**config.mk**
```make
export PLATFORM = ihp-sg13g2
export DESIGN_NAME = thermocouple_scanner
export DESIGN_NICKNAME = d
export VERILOG_FILES = /design/src/rtl/thermocouple_pkg.sv /design/src/rtl/tc_channel_reg.sv /design/src/rtl/thermocouple_scanner.sv
export SDC_FILE = /design/constraint.sdc
export NUM_CORES = 1
export LEC_CHECK = 0
export BUFFER_PORTS_ARGS = -buffer_cell sg13g2_buf_1
export CAP_MARGIN = 20
export CELL_PAD_IN_SITES_DETAIL_PLACEMENT = 1
export CELL_PAD_IN_SITES_GLOBAL_PLACEMENT = 1
export CORE_ASPECT_RATIO = 1.1
export CORE_MARGIN = 25
export CORE_UTILIZATION = 48
export CTS_CLUSTER_SIZE = 4
export DETAILED_ROUTE_END_ITERATION = 12
export PLACE_DENSITY = 0.95
export SKIP_CTS_REPAIR_TIMING = 1
export SLEW_MARGIN = 10
export SYNTH_ARGS = -nofsm -noshare
export SYNTH_HDL_FRONTEND = slang
export SYNTH_SLANG_ARGS = --single-unit
export TNS_END_PERCENT = 50
```
**constraint.sdc**
```tcl
create_clock -name clk -period 2.35 [get_ports clk]
set_input_delay 0.47 -clock clk [delete_from_list [all_inputs] [get_ports clk]]
set_output_delay 0.47 -clock clk [all_outputs]
set_load 0.05 [all_outputs]
```
**src/rtl/thermocouple_pkg.sv**
```systemverilog
// thermocouple_pkg
// Shared definitions for the multi-channel thermocouple scanner:
//   - scan_state_t : sequencer states
//   - frame field positions and widths of a MAX31855-style 32-bit SPI frame
package thermocouple_pkg;

    // Sequencer states of the round-robin scanner
    typedef enum logic [2:0] {
        STARTUP,
        SELECT,
        REQ,
        WAIT,
        CAPTURE,
        SETTLE
    } scan_state_t;

    // Bit positions inside the 32-bit frame
    localparam int TC_MSB  = 31;
    localparam int TC_LSB  = 18;
    localparam int FLT_BIT = 16;
    localparam int JT_MSB  = 15;
    localparam int JT_LSB  = 4;

    // Field widths of the decoded per-channel registers
    localparam int TC_W  = 14;
    localparam int JT_W  = 12;
    localparam int FLT_W = 4;

endpackage

```
**src/rtl/tc_channel_reg.sv**
```systemverilog
// tc_channel_reg
// Holds the decoded readings and the health state of one thermocouple channel.
// Ports:
//   clk, rst_n         : clock, asynchronous active-low reset
//   capture_en         : this channel is being captured this cycle
//   good               : the captured read is good (no fault bit, no timeout)
//   timeout            : the captured read ended in an SPI busy timeout
//   tc_field           : frame thermocouple field
//   jt_field           : frame junction field
//   flt_field          : {frame fault bit, frame[2:0]}
//   tc_temp, junction_temp, fault : registered channel values
//   valid              : at least one good reading since the last failure
//   failed             : FAULT_LIMIT consecutive bad reads
module tc_channel_reg
    import thermocouple_pkg::*;
#(
    parameter int FAULT_LIMIT = 3
) (
    input  logic             clk,
    input  logic             rst_n,
    input  logic             capture_en,
    input  logic             good,
    input  logic             timeout,
    input  logic [TC_W-1:0]  tc_field,
    input  logic [JT_W-1:0]  jt_field,
    input  logic [FLT_W-1:0] flt_field,
    output logic [TC_W-1:0]  tc_temp,
    output logic [JT_W-1:0]  junction_temp,
    output logic [FLT_W-1:0] fault,
    output logic             valid,
    output logic             failed
);

    localparam int FC_BITS = (FAULT_LIMIT > 1) ? $clog2(FAULT_LIMIT + 1) : 1;
    localparam logic [FC_BITS-1:0] LIMIT = FC_BITS'(FAULT_LIMIT);

    logic [FC_BITS-1:0] fault_cnt;

    // A good read refreshes every field and clears the health history.
    // A bad read only rewrites the fault field, so the last good temperatures
    // stay visible; the consecutive-fault counter saturates at the limit and
    // the channel is marked failed on the read that reaches it.
    always_ff @(posedge clk or negedge rst_n) begin
        if (!rst_n) begin
            tc_temp       <= '0;
            junction_temp <= '0;
            fault         <= '0;
            valid         <= 1'b0;
            failed        <= 1'b0;
            fault_cnt     <= '0;
        end else if (capture_en) begin
            if (good) begin
                tc_temp       <= tc_field;
                junction_temp <= jt_field;
                fault         <= flt_field;
                valid         <= 1'b1;
                failed        <= 1'b0;
                fault_cnt     <= '0;
            end else begin
                fault <= timeout ? {1'b1, 3'b000} : flt_field;
                if (fault_cnt != LIMIT) begin
                    fault_cnt <= fault_cnt + 1'b1;
                    if (fault_cnt == LIMIT - 1'b1) begin
                        failed <= 1'b1;
                        valid  <= 1'b0;
                    end
                end
            end
        end
    end

endmodule

```
**src/rtl/thermocouple_scanner.sv**
```systemverilog
// thermocouple_scanner
// Polls NUM_CH MAX31855-style devices round-robin through one shared SPI
// master and keeps decoded readings plus health flags per channel.
// Ports:
//   clk, rst_n          : clock, asynchronous active-low reset
//   ch_enable           : per-channel scan enable, looked at when choosing a channel
//   spi_not_busy        : SPI master idle flag
//   spi_rx_data         : last received 32-bit frame
//   spi_ena             : transfer request to the SPI master
//   spi_cs_sel          : channel currently addressed
//   tc_temp_data        : per-channel thermocouple field, channel k at [14k+13:14k]
//   junction_temp_data  : per-channel junction field, 12 bits each
//   fault_bits          : per-channel fault nibble, 4 bits each
//   ch_valid, ch_failed : per-channel health flags
//   sample_strobe       : one-cycle pulse when a capture lands in the registers
//   sample_ch           : channel of the current sample_strobe
module thermocouple_scanner
    import thermocouple_pkg::*;
#(
    parameter int NUM_CH         = 4,
    parameter int CH_BITS        = (NUM_CH > 1) ? $clog2(NUM_CH) : 1,
    parameter int STARTUP_CYCLES = 300,
    parameter int SETTLE_CYCLES  = 100,
    parameter int BUSY_TIMEOUT   = 255,
    parameter int FAULT_LIMIT    = 3,
    parameter int CNT_BITS       = 9
) (
    input  logic                     clk,
    input  logic                     rst_n,
    input  logic [NUM_CH-1:0]        ch_enable,
    input  logic                     spi_not_busy,
    input  logic [31:0]              spi_rx_data,
    output logic                     spi_ena,
    output logic [CH_BITS-1:0]       spi_cs_sel,
    output logic [NUM_CH*TC_W-1:0]   tc_temp_data,
    output logic [NUM_CH*JT_W-1:0]   junction_temp_data,
    output logic [NUM_CH*FLT_W-1:0]  fault_bits,
    output logic [NUM_CH-1:0]        ch_valid,
    output logic [NUM_CH-1:0]        ch_failed,
    output logic                     sample_strobe,
    output logic [CH_BITS-1:0]       sample_ch
);

    localparam logic [CNT_BITS-1:0] STARTUP_LAST = CNT_BITS'(STARTUP_CYCLES - 1);
    localparam logic [CNT_BITS-1:0] SETTLE_LAST  = CNT_BITS'(SETTLE_CYCLES - 1);
    localparam logic [CNT_BITS-1:0] TIMEOUT_LAST = CNT_BITS'(BUSY_TIMEOUT);
    localparam logic [CH_BITS-1:0]  CH_LAST      = CH_BITS'(NUM_CH - 1);

    scan_state_t         state;
    logic [CNT_BITS-1:0] cnt;
    logic [CH_BITS-1:0]  ptr;
    logic                timeout_flag;
    logic [CH_BITS-1:0]  next_ch;
    logic                next_found;
    logic                read_good;
    logic                unused_frame_bits;

    // Frame bits 17 and 3 carry no information for this block
    assign unused_frame_bits = ^{spi_rx_data[17], spi_rx_data[3]};

    // Find the first enabled channel at or after the pointer, wrapping.
    // Walking the offsets from the far end down means the last hit, the one
    // that sticks, is the closest enabled channel.
    always_comb begin
        int idx;
        next_found = 1'b0;
        next_ch    = ptr;
        idx        = 0;
        for (int i = NUM_CH - 1; i >= 0; i--) begin
            idx = int'(ptr) + i;
            if (idx >= NUM_CH) begin
                idx = idx - NUM_CH;
            end
            if (ch_enable[idx]) begin
                next_found = 1'b1;
                next_ch    = CH_BITS'(idx);
            end
        end
    end

    // Scan sequencer. One shared counter serves the startup wait, the busy
    // timeout and the settle gap since only one of them is ever running.
    // spi_ena rises on leaving SELECT and holds until the master goes busy.
    // sample_strobe is raised on the same edge the channel registers update,
    // so a consumer sees fresh data while the strobe is high.
    always_ff @(posedge clk or negedge rst_n) begin
        if (!rst_n) begin
            state         <= STARTUP;
            cnt           <= '0;
            ptr           <= '0;
            timeout_flag  <= 1'b0;
            spi_ena       <= 1'b0;
            spi_cs_sel    <= '0;
            sample_strobe <= 1'b0;
            sample_ch     <= '0;
        end else begin
            sample_strobe <= 1'b0;
            case (state)
                STARTUP: begin
                    if (cnt == STARTUP_LAST) begin
                        cnt   <= '0;
                        state <= SELECT;
                    end else begin
                        cnt <= cnt + 1'b1;
                    end
                end
                SELECT: begin
                    if (next_found) begin
                        spi_cs_sel <= next_ch;
                        spi_ena    <= 1'b1;
                        state      <= REQ;
                    end
                end
                REQ: begin
                    if (!spi_not_busy) begin
                        spi_ena <= 1'b0;
                        cnt     <= '0;
                        state   <= WAIT;
                    end
                end
                WAIT: begin
                    if (spi_not_busy) begin
                        timeout_flag <= 1'b0;
                        state        <= CAPTURE;
                    end else if (cnt == TIMEOUT_LAST) begin
                        timeout_flag <= 1'b1;
                        state        <= CAPTURE;
                    end else begin
                        cnt <= cnt + 1'b1;
                    end
                end
                CAPTURE: begin
                    sample_strobe <= 1'b1;
                    sample_ch     <= spi_cs_sel;
                    cnt           <= '0;
                    state         <= SETTLE;
                end
                SETTLE: begin
                    if (cnt == SETTLE_LAST) begin
                        cnt   <= '0;
                        ptr   <= (spi_cs_sel == CH_LAST) ? '0 : spi_cs_sel + 1'b1;
                        state <= SELECT;
                    end else begin
                        cnt <= cnt + 1'b1;
                    end
                end
                default: state <= STARTUP;
            endcase
        end
    end

    assign read_good = !timeout_flag && !spi_rx_data[FLT_BIT];

    // One register bank per channel; only the addressed bank sees capture_en
    generate
        for (genvar k = 0; k < NUM_CH; k++) begin : g_ch
            tc_channel_reg #(
                .FAULT_LIMIT (FAULT_LIMIT)
            ) u_ch (
                .clk           (clk),
                .rst_n         (rst_n),
                .capture_en    ((state == CAPTURE) && (spi_cs_sel == CH_BITS'(k))),
                .good          (read_good),
                .timeout       (timeout_flag),
                .tc_field      (spi_rx_data[TC_MSB:TC_LSB]),
                .jt_field      (spi_rx_data[JT_MSB:JT_LSB]),
                .flt_field     ({spi_rx_data[FLT_BIT], spi_rx_data[2:0]}),
                .tc_temp       (tc_temp_data[TC_W*k +: TC_W]),
                .junction_temp (junction_temp_data[JT_W*k +: JT_W]),
                .fault         (fault_bits[FLT_W*k +: FLT_W]),
                .valid         (ch_valid[k]),
                .failed        (ch_failed[k])
            );
        end
    endgenerate

endmodule

```
**ihp-sg13g2_excerpts/config.mk**
```make
# From ihp-sg13g2/config.mk (excerpt)
# A value set with ?= is a default, which the design's own settings replace.
export DONT_USE_CELLS += \
sg13g2_lgcp_1 \
sg13g2_sighold \
sg13g2_slgcp_1 \
sg13g2_dfrbp_2
export IO_PLACER_V ?= Metal2
export IO_PLACER_H ?= Metal3
export MIN_ROUTING_LAYER    ?= Metal2
export MAX_ROUTING_LAYER    ?= Metal5
```
**ihp-sg13g2_excerpts/tech.lef**
```lef
# From ihp-sg13g2/lef/sg13g2_tech.lef (excerpt)
LAYER Metal1
  TYPE ROUTING ;
  DIRECTION HORIZONTAL ;
  PITCH 0.42 ;
  WIDTH 0.16 ;
END Metal1
LAYER Metal2
  TYPE ROUTING ;
  DIRECTION VERTICAL ;
  PITCH 0.48 ;
  WIDTH 0.20 ;
END Metal2
LAYER Metal3
  TYPE ROUTING ;
  DIRECTION HORIZONTAL ;
  PITCH 0.42 ;
  WIDTH 0.20 ;
END Metal3
LAYER Metal4
  TYPE ROUTING ;
  DIRECTION VERTICAL ;
  PITCH 0.48 ;
  WIDTH 0.20 ;
END Metal4
LAYER Metal5
  TYPE ROUTING ;
  DIRECTION HORIZONTAL ;
  PITCH 0.42 ;
  WIDTH 0.20 ;
END Metal5
# From ihp-sg13g2/lef/sg13g2_stdcell.lef (excerpt)
SITE CoreSite
  CLASS CORE ;
  SIZE 0.48 BY 3.78 ;
END CoreSite
```
**ihp-sg13g2_excerpts/setRC.tcl**
```tcl
# From ihp-sg13g2/setRC.tcl (excerpt)
# kohm/um and pF/um, for estimates until the routed wires are extracted.
set_layer_rc -layer Metal2 -resistance 2.53519E-03 -capacitance 1.69121E-04
set_layer_rc -layer Metal3 -resistance 1.54329E-03 -capacitance 1.82832E-04
set_layer_rc -layer Metal4 -resistance 6.31424E-04 -capacitance 1.66454E-04
set_layer_rc -layer Metal5 -resistance 6.84051E-04 -capacitance 8.57431E-05
set_wire_rc -signal -resistance 2.07259E-03 -capacitance 1.73072E-04
set_wire_rc -clock -resistance 2.48603E-03 -capacitance 1.44812E-04
```
**ihp-sg13g2_excerpts/cells.lib**
```liberty
/* An excerpt, not the whole library; the values are those that the flow read. It holds, for a
   selection of cell families, the type with the most instances after synthesis (run 1). Some cells
   of the worst setup path after synthesis (run 1) are included. Some of that path's arcs have their
   delay table, in full. Where several tables fit an arc's edges, the slowest sets its delay; tables
   that set no delay on this path are left out. Further tables are examples, with their first few
   index points only. Other cells, attributes and tables are omitted. */
/* ihp-sg13g2/lib/sg13g2_stdcell_typ_1p20V_25C.lib */
library (sg13g2_stdcell_typ_1p20V_25C) {
  delay_model : table_lookup;
  capacitive_load_unit (1,pf);
  leakage_power_unit : "1pW";
  time_unit : "1ns";
  voltage_unit : "1V";
  input_threshold_pct_fall : 50;
  input_threshold_pct_rise : 50;
  nom_temperature : 25;
  nom_voltage : 1.2;
  output_threshold_pct_fall : 50;
  output_threshold_pct_rise : 50;
  slew_lower_threshold_pct_fall : 20;
  slew_lower_threshold_pct_rise : 20;
  slew_upper_threshold_pct_fall : 80;
  slew_upper_threshold_pct_rise : 80;
  operating_conditions (sg13g2_stdcell_typ_1p20V_25C) {
    process : 1;
    temperature : 25;
    voltage : 1.2;
  }
  power_lut_template (POWER_7x7ds1) {
    variable_1 : input_transition_time;
    variable_2 : total_output_net_capacitance;
  }
  lu_table_template (TIMING_DELAY_7x7ds1) {
    variable_1 : input_net_transition;
    variable_2 : total_output_net_capacitance;
  }
  power_lut_template (passive_POWER_7x1ds1) {
    variable_1 : input_transition_time;
  }
  cell (sg13g2_a21oi_1) {
    area : 9.072;
    cell_leakage_power : 114.477;
    pin (Y) {
      direction : "output";
      function : "!((A1*A2)+B1)";
    }
    pin (A1) {
      direction : "input";
      capacitance : 0.00301392;
      rise_capacitance : 0.00298592;
      fall_capacitance : 0.00304192;
    }
    pin (A2) {
      direction : "input";
      capacitance : 0.00304949;
      rise_capacitance : 0.00309582;
      fall_capacitance : 0.00300316;
    }
    pin (B1) {
      direction : "input";
      capacitance : 0.00287829;
      rise_capacitance : 0.0029488;
      fall_capacitance : 0.00280779;
    }
  }
  cell (sg13g2_dfrbpq_1) {
    area : 48.9888;
    cell_leakage_power : 510.516;
    pin (Q) {
      direction : "output";
      function : "IQ";
      timing () {
        related_pin : "CLK";
        timing_sense : non_unate;
        timing_type : rising_edge;
        cell_rise (TIMING_DELAY_7x7ds1) {
          index_1 ("0.0186, 0.0966, 0.174, 0.3294, 0.6408, 1.263, 2.5074");
          index_2 ("0.001, 0.0234, 0.039, 0.0648, 0.108, 0.18, 0.3");
          values ( \
            "0.156312, 0.221556, 0.264872, 0.336742, 0.456284, 0.655461, 0.98727", \
            "0.193883, 0.259702, 0.303134, 0.374646, 0.494267, 0.693571, 1.02603", \
            "0.219552, 0.28525, 0.328671, 0.400172, 0.519756, 0.718981, 1.05283", \
            "0.258003, 0.323679, 0.367198, 0.438686, 0.558207, 0.75734, 1.0894", \
            "0.313349, 0.378983, 0.422406, 0.494019, 0.613563, 0.812697, 1.14462", \
            "0.389671, 0.455303, 0.498808, 0.570266, 0.689911, 0.889149, 1.22102", \
            "0.492522, 0.55849, 0.601935, 0.673454, 0.793027, 0.992345, 1.32417" \
          );
        }
      }
    }
    pin (CLK) {
      direction : "input";
      capacitance : 0.00276968;
      rise_capacitance : 0.00296935;
      fall_capacitance : 0.00253673;
      internal_power () {
        rise_power (passive_POWER_7x1ds1) {
          index_1 ("0.0186, 0.0966");
          values ( \
            "0.0110468, 0.0106605" \
          );
        }
      }
    }
    pin (D) {
      direction : "input";
      capacitance : 0.00141962;
      rise_capacitance : 0.00140953;
      fall_capacitance : 0.00142972;
    }
    pin (RESET_B) {
      direction : "input";
      capacitance : 0.00508666;
      rise_capacitance : 0.00509659;
      fall_capacitance : 0.00507838;
    }
    ff (IQ,IQN) {
      clear : "RESET_B'";
      clocked_on : "CLK";
      next_state : "D";
    }
  }
  cell (sg13g2_inv_1) {
    area : 5.4432;
    cell_leakage_power : 63.0032;
    pin (Y) {
      direction : "output";
      function : "!(A)";
      timing () {
        related_pin : "A";
        timing_sense : negative_unate;
        timing_type : combinational;
        cell_fall (TIMING_DELAY_7x7ds1) {
          index_1 ("0.0186, 0.0966, 0.174, 0.3294, 0.6408, 1.263, 2.5074");
          index_2 ("0.001, 0.0234, 0.039, 0.0648, 0.108, 0.18, 0.3");
          values ( \
            "0.0198838, 0.0721482, 0.106608, 0.163526, 0.258838, 0.417664, 0.68239", \
            "0.0396842, 0.11785, 0.155482, 0.21366, 0.309006, 0.467732, 0.732414", \
            "0.0504068, 0.151895, 0.196172, 0.259858, 0.357974, 0.517016, 0.781368", \
            "0.0639681, 0.20284, 0.259958, 0.33725, 0.447722, 0.613551, 0.87889", \
            "0.0825663, 0.278092, 0.355484, 0.457674, 0.59548, 0.788178, 1.07181", \
            "0.10692, 0.382434, 0.493138, 0.633677, 0.820791, 1.06594, 1.40599", \
            "0.138582, 0.518518, 0.678865, 0.883179, 1.1421, 1.4823, 1.92415" \
          );
        }
      }
    }
    pin (A) {
      direction : "input";
      capacitance : 0.00286745;
      rise_capacitance : 0.0029192;
      fall_capacitance : 0.00281571;
    }
  }
  cell (sg13g2_mux2_1) {
    area : 18.144;
    cell_leakage_power : 246.339;
    pin (X) {
      direction : "output";
      function : "(!S*A0)+(S*A1)";
      timing () {
        related_pin : "S";
        timing_sense : negative_unate;
        timing_type : combinational;
        when : "(A0 * !A1)";
        cell_fall (TIMING_DELAY_7x7ds1) {
          index_1 ("0.0186, 0.0966, 0.174, 0.3294, 0.6408, 1.263, 2.5074");
          index_2 ("0.001, 0.0234, 0.039, 0.0648, 0.108, 0.18, 0.3");
          values ( \
            "0.138607, 0.204684, 0.240811, 0.299048, 0.395457, 0.555442, 0.821987", \
            "0.171992, 0.237997, 0.274246, 0.332492, 0.428918, 0.58914, 0.855724", \
            "0.193266, 0.259153, 0.295551, 0.353757, 0.450214, 0.610351, 0.876965", \
            "0.223782, 0.289763, 0.326061, 0.384371, 0.480781, 0.640974, 0.90745", \
            "0.268417, 0.334422, 0.370815, 0.429111, 0.525507, 0.685743, 0.952196", \
            "0.330238, 0.396961, 0.433315, 0.491585, 0.588106, 0.748273, 1.01484", \
            "0.412935, 0.481315, 0.517845, 0.576458, 0.672935, 0.833431, 1.0999" \
          );
        }
      }
      internal_power () {
        related_pin : "S";
        rise_power (POWER_7x7ds1) {
          index_1 ("0.0186, 0.0966");
          index_2 ("0.001, 0.0234");
          values ( \
            "0.00907677, 0.00945737", \
            "0.00898543, 0.00934673" \
          );
        }
      }
    }
    pin (A0) {
      direction : "input";
      capacitance : 0.00278055;
      rise_capacitance : 0.00282301;
      fall_capacitance : 0.00273808;
    }
    pin (A1) {
      direction : "input";
      capacitance : 0.00288461;
      rise_capacitance : 0.0029269;
      fall_capacitance : 0.00284232;
    }
    pin (S) {
      direction : "input";
      capacitance : 0.00505031;
      rise_capacitance : 0.00509659;
      fall_capacitance : 0.00500403;
    }
  }
  cell (sg13g2_o21ai_1) {
    area : 9.072;
    cell_leakage_power : 126.64;
    pin (Y) {
      direction : "output";
      function : "!((A1+A2)*B1)";
    }
    pin (A1) {
      direction : "input";
      capacitance : 0.00337155;
      rise_capacitance : 0.00346418;
      fall_capacitance : 0.00327892;
    }
    pin (A2) {
      direction : "input";
      capacitance : 0.0033406;
      rise_capacitance : 0.00352754;
      fall_capacitance : 0.00315366;
    }
    pin (B1) {
      direction : "input";
      capacitance : 0.00320963;
      rise_capacitance : 0.00329962;
      fall_capacitance : 0.00311964;
    }
  }
}
```
# --- Yosys cells after proc, flatten, opt, wreduce, memory -nomap -nowiden ---
# Index checks and enable logic that the tools add are counted.
word_totals:
  ff_bits: 157
  input_bits: 39
  output_inout_bits: 134
op_classes:
  n_addsub: 13
  magnitude_cmp: 8
  eq_ne: 26
  muxes: 78
  reduce_logical: 38
ops:
  columns: ["operator", "count"]
  rows:
  - ["$lt A32 B4 Y1 const B", 4]
  - ["$mux W32", 4]
  - ["$mux W9", 5]
  - ["$pmux W9 S5", 1]
  - ["$mux W1", 41]
  - ["$mux W2", 13]
  - ["$reduce_and A2 Y1", 11]
  - ["$ne A2 B2 Y1 const B", 10]
  - ["$reduce_bool A2 Y1", 10]
  - ["$mux W3", 6]
  - ["$pmux W3 S6", 1]
  - ["$reduce_and A3 Y1", 5]
  - ["$eq A2 B2 Y1 const B", 6]
  - ["$sub A3 B3 Y4 const B", 3]
  - ["$add A2 B1 Y2 const B", 5]
  - ["$add A9 B1 Y9 const B", 1]
  - ["$eq A9 B7 Y1 const B", 1]
  - ["$eq A9 B8 Y1 const B", 1]
  - ["$eq A9 B9 Y1 const B", 1]
  - ["$ge A3 B3 Y1 const B", 3]
  - ["$bmux W1 S2", 4]
  - ["$mux W4", 2]
  - ["$add A2 B2 Y3 const B", 2]
  - ["$eq A3 B2 Y1 const B", 2]
  - ["15 further kinds", 21]

# --- Logic depth before layout (Yosys ltp) ---
# Gate-level depths: netlist (run 1).
depth:
  word_depth: 12
  depth_mapped: 11

# --- By module ---
# Synthesis (run 1) repeated with hierarchy kept, for this count alone.
hier_totals:
  hier_cells: 518
  hier_area_um2: 12083.8
by_module_without_submodules:
  columns: ["module", "instances", "cells_each", "area_per_inst_um2"]
  rows:
  - ["tc_channel_reg", 4, 89, 2429.5]
  - ["thermocouple_scanner", 1, 162, 2365.8]

# --- Least setup slack after synthesis (run 1) ---
# OpenSTA, ideal clock, no wires.
synth_path:
  kind: "register to register"
  start: "reg spi_cs_sel[0]"
  end: "reg g_ch[1].u_ch.tc_temp[2]"
  setup_ns: 0.123
  t_arrival_ns: 1.301
  t_required_ns: 2.227
  slack_ns: 0.925
  stages_incl_launch_ff: 9
  n_path_buf: 4
  synth_period_minus_slack_ns: 1.425
  path_cell_list: "dfrbpq_1 buf_2 inv_1 nor4_1 buf_2 and2_1 buf_1 buf_2 mux2_1"
synth_via:
  elab_chain_len: 3
synth_lines:
  columns: ["item", "line", "rtl"]
  rows:
  - ["from (decl)", "thermocouple_scanner.sv:34", "output logic [CH_BITS-1:0] spi_cs_sel,"]
  - ["from (signal assigned)", "thermocouple_scanner.sv:109", "spi_cs_sel <= next_ch;"]
  - ["$eq A2 B1 Y1", "thermocouple_scanner.sv:162", ".capture_en ((state == CAPTURE) && (spi_cs_sel == CH_BITS'(k))),"]
  - ["$logic_and A1 B1 Y1", "thermocouple_scanner.sv:162", null]
  - ["$reduce_and A2 Y1 (no source line)", null, null]
  - ["to (signal assigned)", "tc_channel_reg.sv:53", "tc_temp <= tc_field;"]
  - ["to (decl)", "tc_channel_reg.sv:27", "output logic [TC_W-1:0] tc_temp,"]
# Every way passes these cells.
# A chain may end at the register's enable or synchronous reset.

# --- Worst setup path in the final report (run 1) ---
layout_path:
  start: "reg state[2]"
  end: "reg g_ch[1].u_ch.tc_temp[3]"
layout_via:
  elab_chain_len: 3
layout_lines:
  columns: ["item", "line", "rtl"]
  rows:
  - ["from (decl)", "thermocouple_scanner.sv:49", "scan_state_t state;"]
  - ["from (signal assigned)", "thermocouple_scanner.sv:88", "state <= STARTUP;"]
  - ["from (signal assigned)", "thermocouple_scanner.sv:102", "state <= SELECT;"]
  - ["from (signal assigned)", "thermocouple_scanner.sv:111", "state <= REQ;"]
  - ["$eq A3 B3 Y1", "thermocouple_scanner.sv:162", null]
  - ["$logic_and A1 B1 Y1", "thermocouple_scanner.sv:162", null]
  - ["$reduce_and A2 Y1 (no source line)", null, null]
# Every way passes these cells.

# --- The excerpt's cells in the synthesized netlist (run 1) ---
synth_cells_by_type:
  columns: ["lib_cell", "count", "area_um2"]
  rows:
  - ["dfrbpq_1", 157, 7691.2]
  - ["mux2_1", 124, 2249.9]
  - ["o21ai_1", 27, 244.9]
  - ["inv_1", 24, 130.6]
  - ["a21oi_1", 22, 199.6]
  - ["other types (27)", 146, 1514.8]
  - ["total", 500, 12031.1]

# --- Cell delays on the worst setup path before layout (run 1) ---
# OpenSTA, ideal clock, no wires.
synth_path_start:
  kind: "register to register"
  launch_clk_at_ns: 0.0000
synth_path_arcs:
  columns: ["lib_cell", "pins", "edges", "input_transition_ns", "fanout", "load_pF", "arc_delay_ns", "t_out_ns"]
  rows:
  - ["dfrbpq_1", "CLK -> Q", "rise -> rise", 0.0000, 2, 0.0527, 0.2938, 0.2938]
  - ["buf_2", "A -> X", "rise -> rise", 0.2204, 7, 0.0237, 0.1648, 0.4587]
  - ["inv_1", "A -> Y", "rise -> fall", 0.0652, 2, 0.0056, 0.0455, 0.5042]
  - ["nor4_1", "B -> Y", "fall -> rise", 0.0322, 1, 0.0027, 0.1352, 0.6394]
  - ["buf_2", "A -> X", "rise -> rise", 0.1120, 9, 0.0358, 0.1527, 0.7920]
  - ["and2_1", "B -> X", "rise -> rise", 0.0842, 1, 0.0023, 0.1009, 0.8929]
  - ["buf_1", "A -> X", "rise -> rise", 0.0322, 3, 0.0129, 0.0903, 0.9832]
  - ["buf_2", "A -> X", "rise -> rise", 0.0622, 10, 0.0443, 0.1439, 1.1271]
  - ["mux2_1", "S -> X", "rise -> fall", 0.0996, 1, 0.0014, 0.1741, 1.3012]
synth_path_end:
  t_arrival_ns: 1.3012
  t_required_ns: 2.2266
  slack_ns: 0.9254

==> impl_metrics.json, run 1 <==
{
  "dp_slack_ns": 0.544,
  "ys_warn_count": 1,
  "leakagePower_uw": 0.644,
  "initial_utilization": 0.493,
  "drive_gt1_frac": 0.0799,
  "numCtsBuffers": 49,
  "drv_fanout": 1,
  "setup_violations": 0,
  "cp-end-kind": "flip-flop",
  "finalCritPeriodShare": 0.788,
  "synth_compound_area_frac": 0.0549,
  "viasPerCell": 6.53,
  "final_max_slew_viol_count": 0,
  "drc_errors": 0,
  "yosys.cell_types.count": 32,
  "yosys.area.top_type": "dfrbpq_1",
  "dp_hpwl_um": 21900,
  "num_vias": 4816,
  "die-height_um": 216,
  "core_region_area_sq_um": 24400,
  "clockPowerShare": 0.435,
  "hold_slack_ns": 0.294,
  "outcome": "finished, violations left",
  "synth.avg_cell_area_sq_um": 24.1,
  "layout.nets": 776,
  "grt_pass1_wl_um": 43500,
  "synth_seq_cells": 157,
  "synth_top_area_frac": 0.639,
  "grt.overflow.total": 0,
  "finalHoldViolations": 0,
  "netlist_instances": 500,
  "seq_area_frac_synth": 0.639,
  "clockBufferDepth": 3,
  "fmax_mhz": 540,
  "required_ns": 2.59,
  "synth_area_leaders": "dfrbpq_1 (64%), mux2_1 (19%), o21ai_1 (2.0%), a21oi_1 (1.7%), buf_8 (1.4%)",
  "n_antenna_cell": 0,
  "fp.dieArea_sq_um": 43400,
  "rows": 43,
  "cts_sinks": 157,
  "wl_metal4_um": 535,
  "crit_path_max_fanout": 8,
  "synth_area_sq_um": 12000,
  "crit_arrival_ns": 2.09,
  "synthMuxAreaShare": 0.187,
  "drtIter0Drc": 253,
  "port_buffers": 170,
  "grtUsageTotal": 0.0896,
  "die_w_um": 201,
  "drv_cap": 0,
  "hold_class": "reg2reg",
  "synth_comb_area_leader": "multiplexers",
  "gp_congestion": 0.577,
  "wl_um": 29400,
  "htree_levels": 5,
  "tightest_slew_ns": 0.413,
  "wl_metal3_um": 12200,
  "fin_crit_ns": 1.85,
  "drt-metal2-wl_um": 16700,
  "power_density_nw_per_um2": 456,
  "p_int_uw": 5670,
  "ant_nets": 0,
  "clock_latency_ns": 0.37,
  "drtPass1Iterations": 4,
  "ios": 173,
  "wire_per_inst_um": 39.8,
  "grt_max_degree": 17,
  "p_comb_frac": 0.026,
  "synth-xor-area-share": 0.00121,
  "cp-start-kind": "flip-flop",
  "tns_ns": 0,
  "peakVddDrop_mv": 3.61,
  "n_tap_cell": 0,
  "max_slew_margin": 0.835,
  "fin_total_pwr_uw": 6710,
  "rsz0062_at_grt": "no",
  "cts_root_buf": "buf_8",
  "setup_ws_ns": 0.498,
  "clkTransAtPathRegs_ns": 0.03,
  "fin_skew_ns": 0.00798,
  "power.switching_uw": 1040,
  "synth-simple-area-share": 0.0704,
  "violations": "max-fanout violations",
  "cts_tree": "done",
  "power_frac_seq": 0.539,
  "switching_share": 0.156,
  "syn-num-nets": 539,
  "grt_pass1_vias": 5130,
  "area_growth_pct": 22.4,
  "criticalPathCategory": "reg2reg",
  "antenna_found_initial": 0
}
==> per-layer routing <==
metal | vias to the layer above | share of wire | global-route usage
Metal4 | 0 | 0.018 | 0.000298
Metal3 | 82 | 0.41 | 0.128
Metal5 | - | 0 | 0
Metal2 | 2374 | 0.57 | 0.240
Metal1 | 2360 | - | -
==> cells in the final DEF, fill, tap and decap left out, types with 2 or more instances in the layout <==
| master | instances |
|---|---|
| buf_1 | 220 |
| dfrbpq_1 | 157 |
| mux2_1 | 124 |
| buf_8 | 33 |
| inv_1 | 27 |
| o21ai_1 | 27 |
| a21oi_1 | 22 |
| nor2_1 | 19 |
| nand2_1 | 16 |
| buf_16 | 16 |
| nor2b_1 | 11 |
| nor3_1 | 9 |
| a21o_1 | 7 |
| nand3_1 | 6 |
| nand3b_1 | 5 |
| nand2b_1 | 5 |
| a22oi_1 | 5 |
| nor4_1 | 4 |
| and2_1 | 4 |
| and3_1 | 3 |
| nand4_1 | 3 |
| nor2_2 | 2 |
| a221oi_1 | 2 |
| a21oi_2 | 2 |
| buf_2 | 2 |
==> worst max-delay path: stages, from the launching register on <==
cell and delay, ns:
dfrbpq_1 0.28, nand2b_2 0.17, nor4_1 0.35, buf_2 0.25
and2_1 0.29, buf_1 0.20, mux2_1 0.19
==> cells by family after synthesis <==
group	count (synthesis)
simple gates	92
compound gates	66
mux	124
buf+inv	60
xor+xnor	1
flops	157
==> worst paths after layout <==
check                           slack [ns]  depth (start not counted)                       end                start
worst max register to register        0.50                          6   g_ch[1].u_ch.tc_temp[3]             state[2]
worst min-delay path                  0.29                          2       g_ch[2].u_ch.failed  g_ch[2].u_ch.failed
max in group asynchronous             1.19                          4  g_ch[1].u_ch.tc_temp[12]                rst_n
min in group asynchronous             0.59                          2   g_ch[1].u_ch.tc_temp[4]                rst_n
worst max-delay path                  0.50                          6   g_ch[1].u_ch.tc_temp[3]             state[2]
worst min register to register        0.29                          2       g_ch[2].u_ch.failed  g_ch[2].u_ch.failed
==> flip-flops by register name, summed over array words and instances, names as in the netlist <==
signal,count
g_ch.u_ch.failed,4
timeout_flag,1
spi_ena,1
cnt,9
sample_ch,2
ptr,2
g_ch.u_ch.valid,4
g_ch.u_ch.fault,16
sample_strobe,1
g_ch.u_ch.junction_temp,48
g_ch.u_ch.fault_cnt,8
g_ch.u_ch.tc_temp,56
spi_cs_sel,2
state,3
==> Yosys cell counts, drive strengths merged <==
master and count:
a21o 8, a21oi 24, a221oi 2, a22oi 5
and2 4, and3 3, buf 36, dfrbpq 157
inv 24, mux2 124, nand2 16, nand2b 6
nand3 6, nand3b 5, nand4 3, nor2 21
nor2b 11, nor3 10, nor4 5, o21ai 27
or2 1, or4 1, xnor2 1
==> area by class of cell <==
class                      count  area, sq um
clock buffer                  49         1500
clock inverter                 3         16.3
fill                        1435         9690
inverter                      24          131
multi-input combinational    283         3770
sequential                   157         7690
timing repair buffer         222         1610
==> stage by stage <==
stage / cells / area, sq um / utilization
5_1_grt: 738 / 14700 / 0.603
4_1_cts: 738 / 14700 / 0.603
3_5_place_dp: 686 / 13200 / 0.541
6_report: 738 / 14700 / 0.603
2_1_floorplan: 500 / 12000 / -
3_3_place_gp: 686 / 13200 / 0.541
==> power by group through the flow <==
| stage | Clock, uW | Sequential (uW) | Combinational, uW |
|---|---|---|---|
| final | 2920 | 3620 | 174 |
| after global routing | 3060 | 3620 | 186 |
| after CTS | 2940 | 3620 | 175 |
| after detailed placement | 0 | 3650 | 171 |
| after global placement | 0 | 3640 | 161 |
| after floorplan | 0 | 3690 | 29.2 |
No activity file was read; power rests on OpenSTA's default activity.
==> run 2: changes to the inputs <==
Settings changed: CORE_UTILIZATION 48 to 44, PLACE_DENSITY 0.95 to 0.91.
Clock period 2.35 ns to 1.87 ns, I/O delays scaled along.
==> run 2 against run 1 <==
  * The run still ends with max-fanout violations unresolved
  * Worst hold slack worse by 0.058 ns
  * Total power increased by 26%
  * Final area increased by 1.2%
  * Sequential cell count unchanged
  * Clock power is 27% higher
  * Worst setup slack worse by 0.36 ns
  * Clock skew rose by 0.0055 ns
  * Routed wire length increased by 1.8%
  * Cell count is 0.95% higher
  * Global-route usage decreased by 0.48 points
  * Die area increased by 6.9%
  * First-iteration DRC count grew 20%
  * Critical endpoint is now g_ch[3].u_ch.tc_temp[12]
  * Largest cell class unchanged
==> impl_metrics.json, run 2 (same netlist as run 1, synthesis figures left out) <==
{
  "outcome": "finished, violations left",
  "violations": "max-fanout violations",
  "drv_cap": 0,
  "crit_path_max_fanout": 8,
  "grt_use_metal4": 0,
  "layout_common_cells": "buf_1 (217), dfrbpq_1 (157), mux2_1 (124)",
  "largest_register_ffs": 56,
  "drive_gt1_frac": 0.0940,
  "die_w_um": 208,
  "viasPerCell": 6.45,
  "largestRegisters": "g_ch.u_ch.tc_temp (56), g_ch.u_ch.junction_temp (48), g_ch.u_ch.fault (16)",
  "required_ns": 2.11,
  "antenna_found_initial": 0,
  "clockBufferDepth": 3,
  "numCtsBuffers": 49,
  "layout.nets": 783,
  "grt_pass1_wl_um": 44100,
  "n_antenna_cell": 0,
  "num_vias": 4802,
  "drc_errors": 0,
  "hold_class": "in2reg",
  "final_common_cell": "buf_1",
  "clock_latency_ns": 0.37,
  "cp_slowest_stage_delay_ns": 0.40,
  "wl_um": 29900,
  "cts_root_buf": "buf_8",
  "finalHoldViolations": 0,
  "criticalPathCategory": "reg2reg",
  "utilization": 0.558,
  "rsz0062_at_grt": "yes",
  "setup_violations": 0,
  "cts_sinks": 157,
  "gp_congestion": 0.640,
  "die-height_um": 223,
  "slowest_stage": "nor3_2",
  "reg2reg_depth": 6,
  "htree_levels": 5,
  "final_max_slew_viol_count": 0,
  "cp-start-kind": "flip-flop",
  "grt.overflow.total": 0,
  "grt_max_degree": 17,
  "clkTransAtPathRegs_ns": 0.03,
  "fin_crit_ns": 1.73,
  "crit_arrival_ns": 1.97,
  "wire_per_inst_um": 40.1,
  "power_density_nw_per_um2": 568,
  "area_growth_pct": 23.9,
  "ant_nets": 0,
  "cts_tree": "done",
  "n_tap_cell": 0,
  "drtIter0Drc": 304,
  "cp-end-kind": "flip-flop",
  "hold_slack_ns": 0.236,
  "core_region_area_sq_um": 26700,
  "rows": 45,
  "port_buffers": 170,
  "drtPass1Iterations": 4,
  "fp.dieArea_sq_um": 46400,
  "initial_utilization": 0.451,
  "grtUsagemetal2": 0.216,
  "whs_path_depth": 2,
  "leakagePower_uw": 0.774,
  "fin_skew_ns": 0.0135,
  "path_cells": "nand2b_2, nor2_2, nand3_1, nor3_2, buf_2, mux2_1",
  "largest-register": "g_ch.u_ch.tc_temp",
  "grt.metal3_usage": 0.131,
  "fmax_mhz": 578,
  "grt-busiest-layer": "Metal2",
  "tightest_slew_ns": 0.446,
  "dp_hpwl_um": 22000,
  "finalCritPeriodShare": 0.926,
  "ios": 173,
  "max_slew_margin": 0.822,
  "grtUsageTotal": 0.0847,
  "grt_pass1_vias": 5135,
  "peakVddDrop_mv": 7.58,
  "drv_fanout": 1
}
-- run 2: changes by cell type in the layout (fill, tap and decap cells not counted), sizes merged --
| cell | before | now |
|---|---|---|
| buf | 271 | 278 |
-- run 2: final timing paths --
path / startpoint / endpoint / slack [ns]
worst max register to register: state[1] / g_ch[3].u_ch.tc_temp[12] / 0.14
worst min-delay path: spi_rx_data[24] / g_ch[3].u_ch.tc_temp[6] / 0.24
worst max-delay path: state[1] / g_ch[3].u_ch.tc_temp[12] / 0.14
max in group asynchronous: rst_n / g_ch[2].u_ch.junction_temp[4] / 0.89
worst min register to register: g_ch[2].u_ch.failed / g_ch[2].u_ch.failed / 0.29
min in group asynchronous: rst_n / sample_ch[1] / 0.32
-- run 2: area by class of cell --
| class | count | area (sq um) |
|---|---|---|
| inverters | 24 | 131 |
| repair buffers | 229 | 1780 |
| multi-input cells | 283 | 3780 |
| flip-flops and latches | 157 | 7690 |
| fillers | 1612 | 11800 |
| clock inverters | 3 | 16.3 |
| clock buffers | 49 | 1500 |
-- run 2: critical path: cells and delay by family (launching register included) --
family	cells	cell delay [ns]
multiplexers	1	0.19
buffers and inverters	1	0.21
flip-flops	1	0.24
AND/OR/NAND/NOR	4	0.98
-- run 2: through the flow --
step | worst slack, ns | setup TNS [ns] | cells | total power, uW | cell area, sq um
floorplan | 0.445 | 0 | 500 | 4670 | 12000
global placement | 0.139 | 0 | 693 | 4790 | 13400
detailed placement | 0.102 | 0 | 693 | 4800 | 13400
CTS | 0.0549 | 0 | 745 | 8490 | 14900
global route | -0.0180 | -0.0247 | 745 | 8670 | 14900
finish | 0.139 | 0 | 745 | 8470 | 14900
-- run 2: per-layer routing --
metal	wire length (um)	vias up
Metal1	-	2361
Metal2	16200	2371
Metal3	13300	66
Metal4	347	4
Metal5	21	-
-- run 2: power breakdown --
part | internal (uW) | total (uW) | switching, uW
registers | 4530 | 4550 | 18.9
logic | 59.6 | 223 | 163
clock network | 2540 | 3700 | 1160
total | 7130 | 8470 | 1340
==> run 3: changes to the inputs <==
Settings changed: CELL_PAD_IN_SITES_GLOBAL_PLACEMENT 1 to 2, CORE_UTILIZATION 44 to 38.
==> run 3 against run 2 <==
  * The flow still finishes with violations (max-fanout violations)
  * Clock skew down 0.0066 ns
  * Sequential cell count did not move
  * Non-clock buffer count is 1 lower
  * First-iteration DRC count decreased by 19%
  * Worst hold slack improved by 0.0031 ns
  * Die area rose by 12%
  * Core utilization down 7.5 points
  * Maximum frequency is 7.1% higher
  * Cell count is 0.13% lower
  * Critical path type unchanged
  * Largest power group unchanged
==> impl_metrics.json, run 3 (same netlist as run 1, synthesis figures left out) <==
{
  "outcome": "finished, violations left",
  "violations": "max-fanout violations",
  "drv_fanout": 1,
  "fin_total_pwr_uw": 8450,
  "largest_register_ffs": 56,
  "largest-register": "g_ch.u_ch.tc_temp",
  "gp_congestion": 0.610,
  "final_common_cell": "buf_1",
  "clockBufferDepth": 3,
  "num_vias": 4686,
  "grt_pass1_vias": 5169,
  "criticalPathCategory": "reg2reg",
  "numCtsBuffers": 49,
  "initial_utilization": 0.392,
  "hold_slack_ns": 0.239,
  "rows": 48,
  "setup_violations": 0,
  "fmax_mhz": 619,
  "power_density_nw_per_um2": 570,
  "area_growth_pct": 23.1,
  "dp.cells": 692,
  "crit_buf_inv": 2,
  "max_slew_margin": 0.858,
  "drtIter0Drc": 246,
  "ant_nets": 0,
  "core_region_area_sq_um": 30700,
  "cts_root_buf": "buf_8",
  "drc_errors": 0,
  "antenna_found_initial": 0,
  "crit_arrival_ns": 1.87,
  "crit_path_max_fanout": 8,
  "fillers": 1920,
  "grt_pass1_wl_um": 42200,
  "grt.overflow.total": 0,
  "die_w_um": 220,
  "dp_hpwl_um": 21900,
  "drv_cap": 0,
  "cp_slowest_stage_delay_ns": 0.27,
  "fin_skew_ns": 0.00689,
  "fin_crit_ns": 1.62,
  "largestRegisters": "g_ch.u_ch.tc_temp (56), g_ch.u_ch.junction_temp (48), g_ch.u_ch.fault (16)",
  "die-height_um": 237,
  "utilization": 0.483,
  "peakVddDrop_mv": 4.72,
  "htree_levels": 5,
  "rsz0062_at_grt": "no",
  "port_buffers": 170,
  "path_cells": "nand2b_2, nor2_2, nand3_1, nor3_2, buf_8, buf_1, mux2_1",
  "cts_tree": "done",
  "critPathTopFamily": "simple AND/OR/NAND/NOR gates",
  "n_tap_cell": 0,
  "tightest_slew_ns": 0.356,
  "finalHoldViolations": 0,
  "leakagePower_uw": 1.03,
  "clock_latency_ns": 0.37,
  "finalCritPeriodShare": 0.864,
  "cts_sinks": 157,
  "fp.dieArea_sq_um": 52000,
  "required_ns": 2.12,
  "cp-start-kind": "flip-flop",
  "drtPass1Iterations": 4,
  "n_antenna_cell": 0,
  "viasPerCell": 6.30,
  "drive_gt1_frac": 0.0887,
  "wire_per_inst_um": 38.5,
  "hold_class": "in2reg",
  "wl_um": 28600,
  "clkTransAtPathRegs_ns": 0.03,
  "slowest_stage": "dfrbpq_1",
  "layout.nets": 782,
  "tns_ns": 0,
  "cp-end-kind": "flip-flop",
  "grtUsageTotal": 0.0735,
  "final_max_slew_viol_count": 0,
  "final_cell_count_no_fill": 744,
  "grt_max_degree": 17,
  "layout_common_cells": "buf_1 (219), dfrbpq_1 (157), mux2_1 (124)",
  "ios": 173
}
==> run 3: changes by cell type in the layout (fill, tap and decap cells not counted) <==
cell    before  now
buf_8       38   34
buf_2        3    6
buf_1      217  219
buf_4        4    2
nor4_1       3    4
nor4_2       2    1
==> run 3: path summary, 6_finish.rpt <==
check / from / end / slack [ns] / cells after the start
max in group asynchronous: rst_n / g_ch[3].u_ch.fault[0] / 0.93 / 3
worst max-delay path: state[2] / g_ch[3].u_ch.junction_temp[10] / 0.25 / 7
worst min register to register: g_ch[0].u_ch.failed / g_ch[0].u_ch.failed / 0.29 / 2
min in group asynchronous: rst_n / g_ch[0].u_ch.junction_temp[0] / 0.52 / 2
worst max register to register: state[2] / g_ch[3].u_ch.junction_temp[10] / 0.25 / 7
worst min-delay path: spi_rx_data[31] / g_ch[1].u_ch.tc_temp[13] / 0.24 / 2
==> run 3: area by class of cell <==
cell class / instances / area, sq um / share of cell area
inverter: 24 / 131 / 0.00882
sequential: 157 / 7690 / 0.519
timing repair buffer: 228 / 1700 / 0.115
clock buffer: 49 / 1500 / 0.102
clock inverter: 3 / 16.3 / 0.00110
multi-input combinational: 283 / 3770 / 0.255
==> run 3: worst reg2reg max path: cells and delay by family, from the launching register on <==
family / cells / stage delay [ns]
buffers and inverters: 2 / 0.35
flip-flops: 1 / 0.27
multiplexers: 1 / 0.22
AND/OR/NAND/NOR: 4 / 0.66
==> run 3: per-layer routing <==
metal | vias up | routed length, um | GRT usage
Metal4 | 0 | 178 | 0
Metal1 | 2356 | - | -
Metal2 | 2286 | 14400 | 0.173
Metal3 | 44 | 14000 | 0.125
Metal5 | - | 0 | 0
==> run 3: power by group <==
part | switching [uW] | internal [uW] | total [uW]
clock network | 1150 | 2540 | 3690
logic | 160 | 54.8 | 215
registers | 18.9 | 4530 | 4550
==> run 3: stage by stage <==
stage	setup slack, ns	cell area [sq um]
3_5_place_dp	0.240	13300
6_report	0.254	14800
3_3_place_gp	0.289	13300
4_1_cts	0.226	14800
5_1_grt	0.0801	14800
2_1_floorplan	0.445	12000
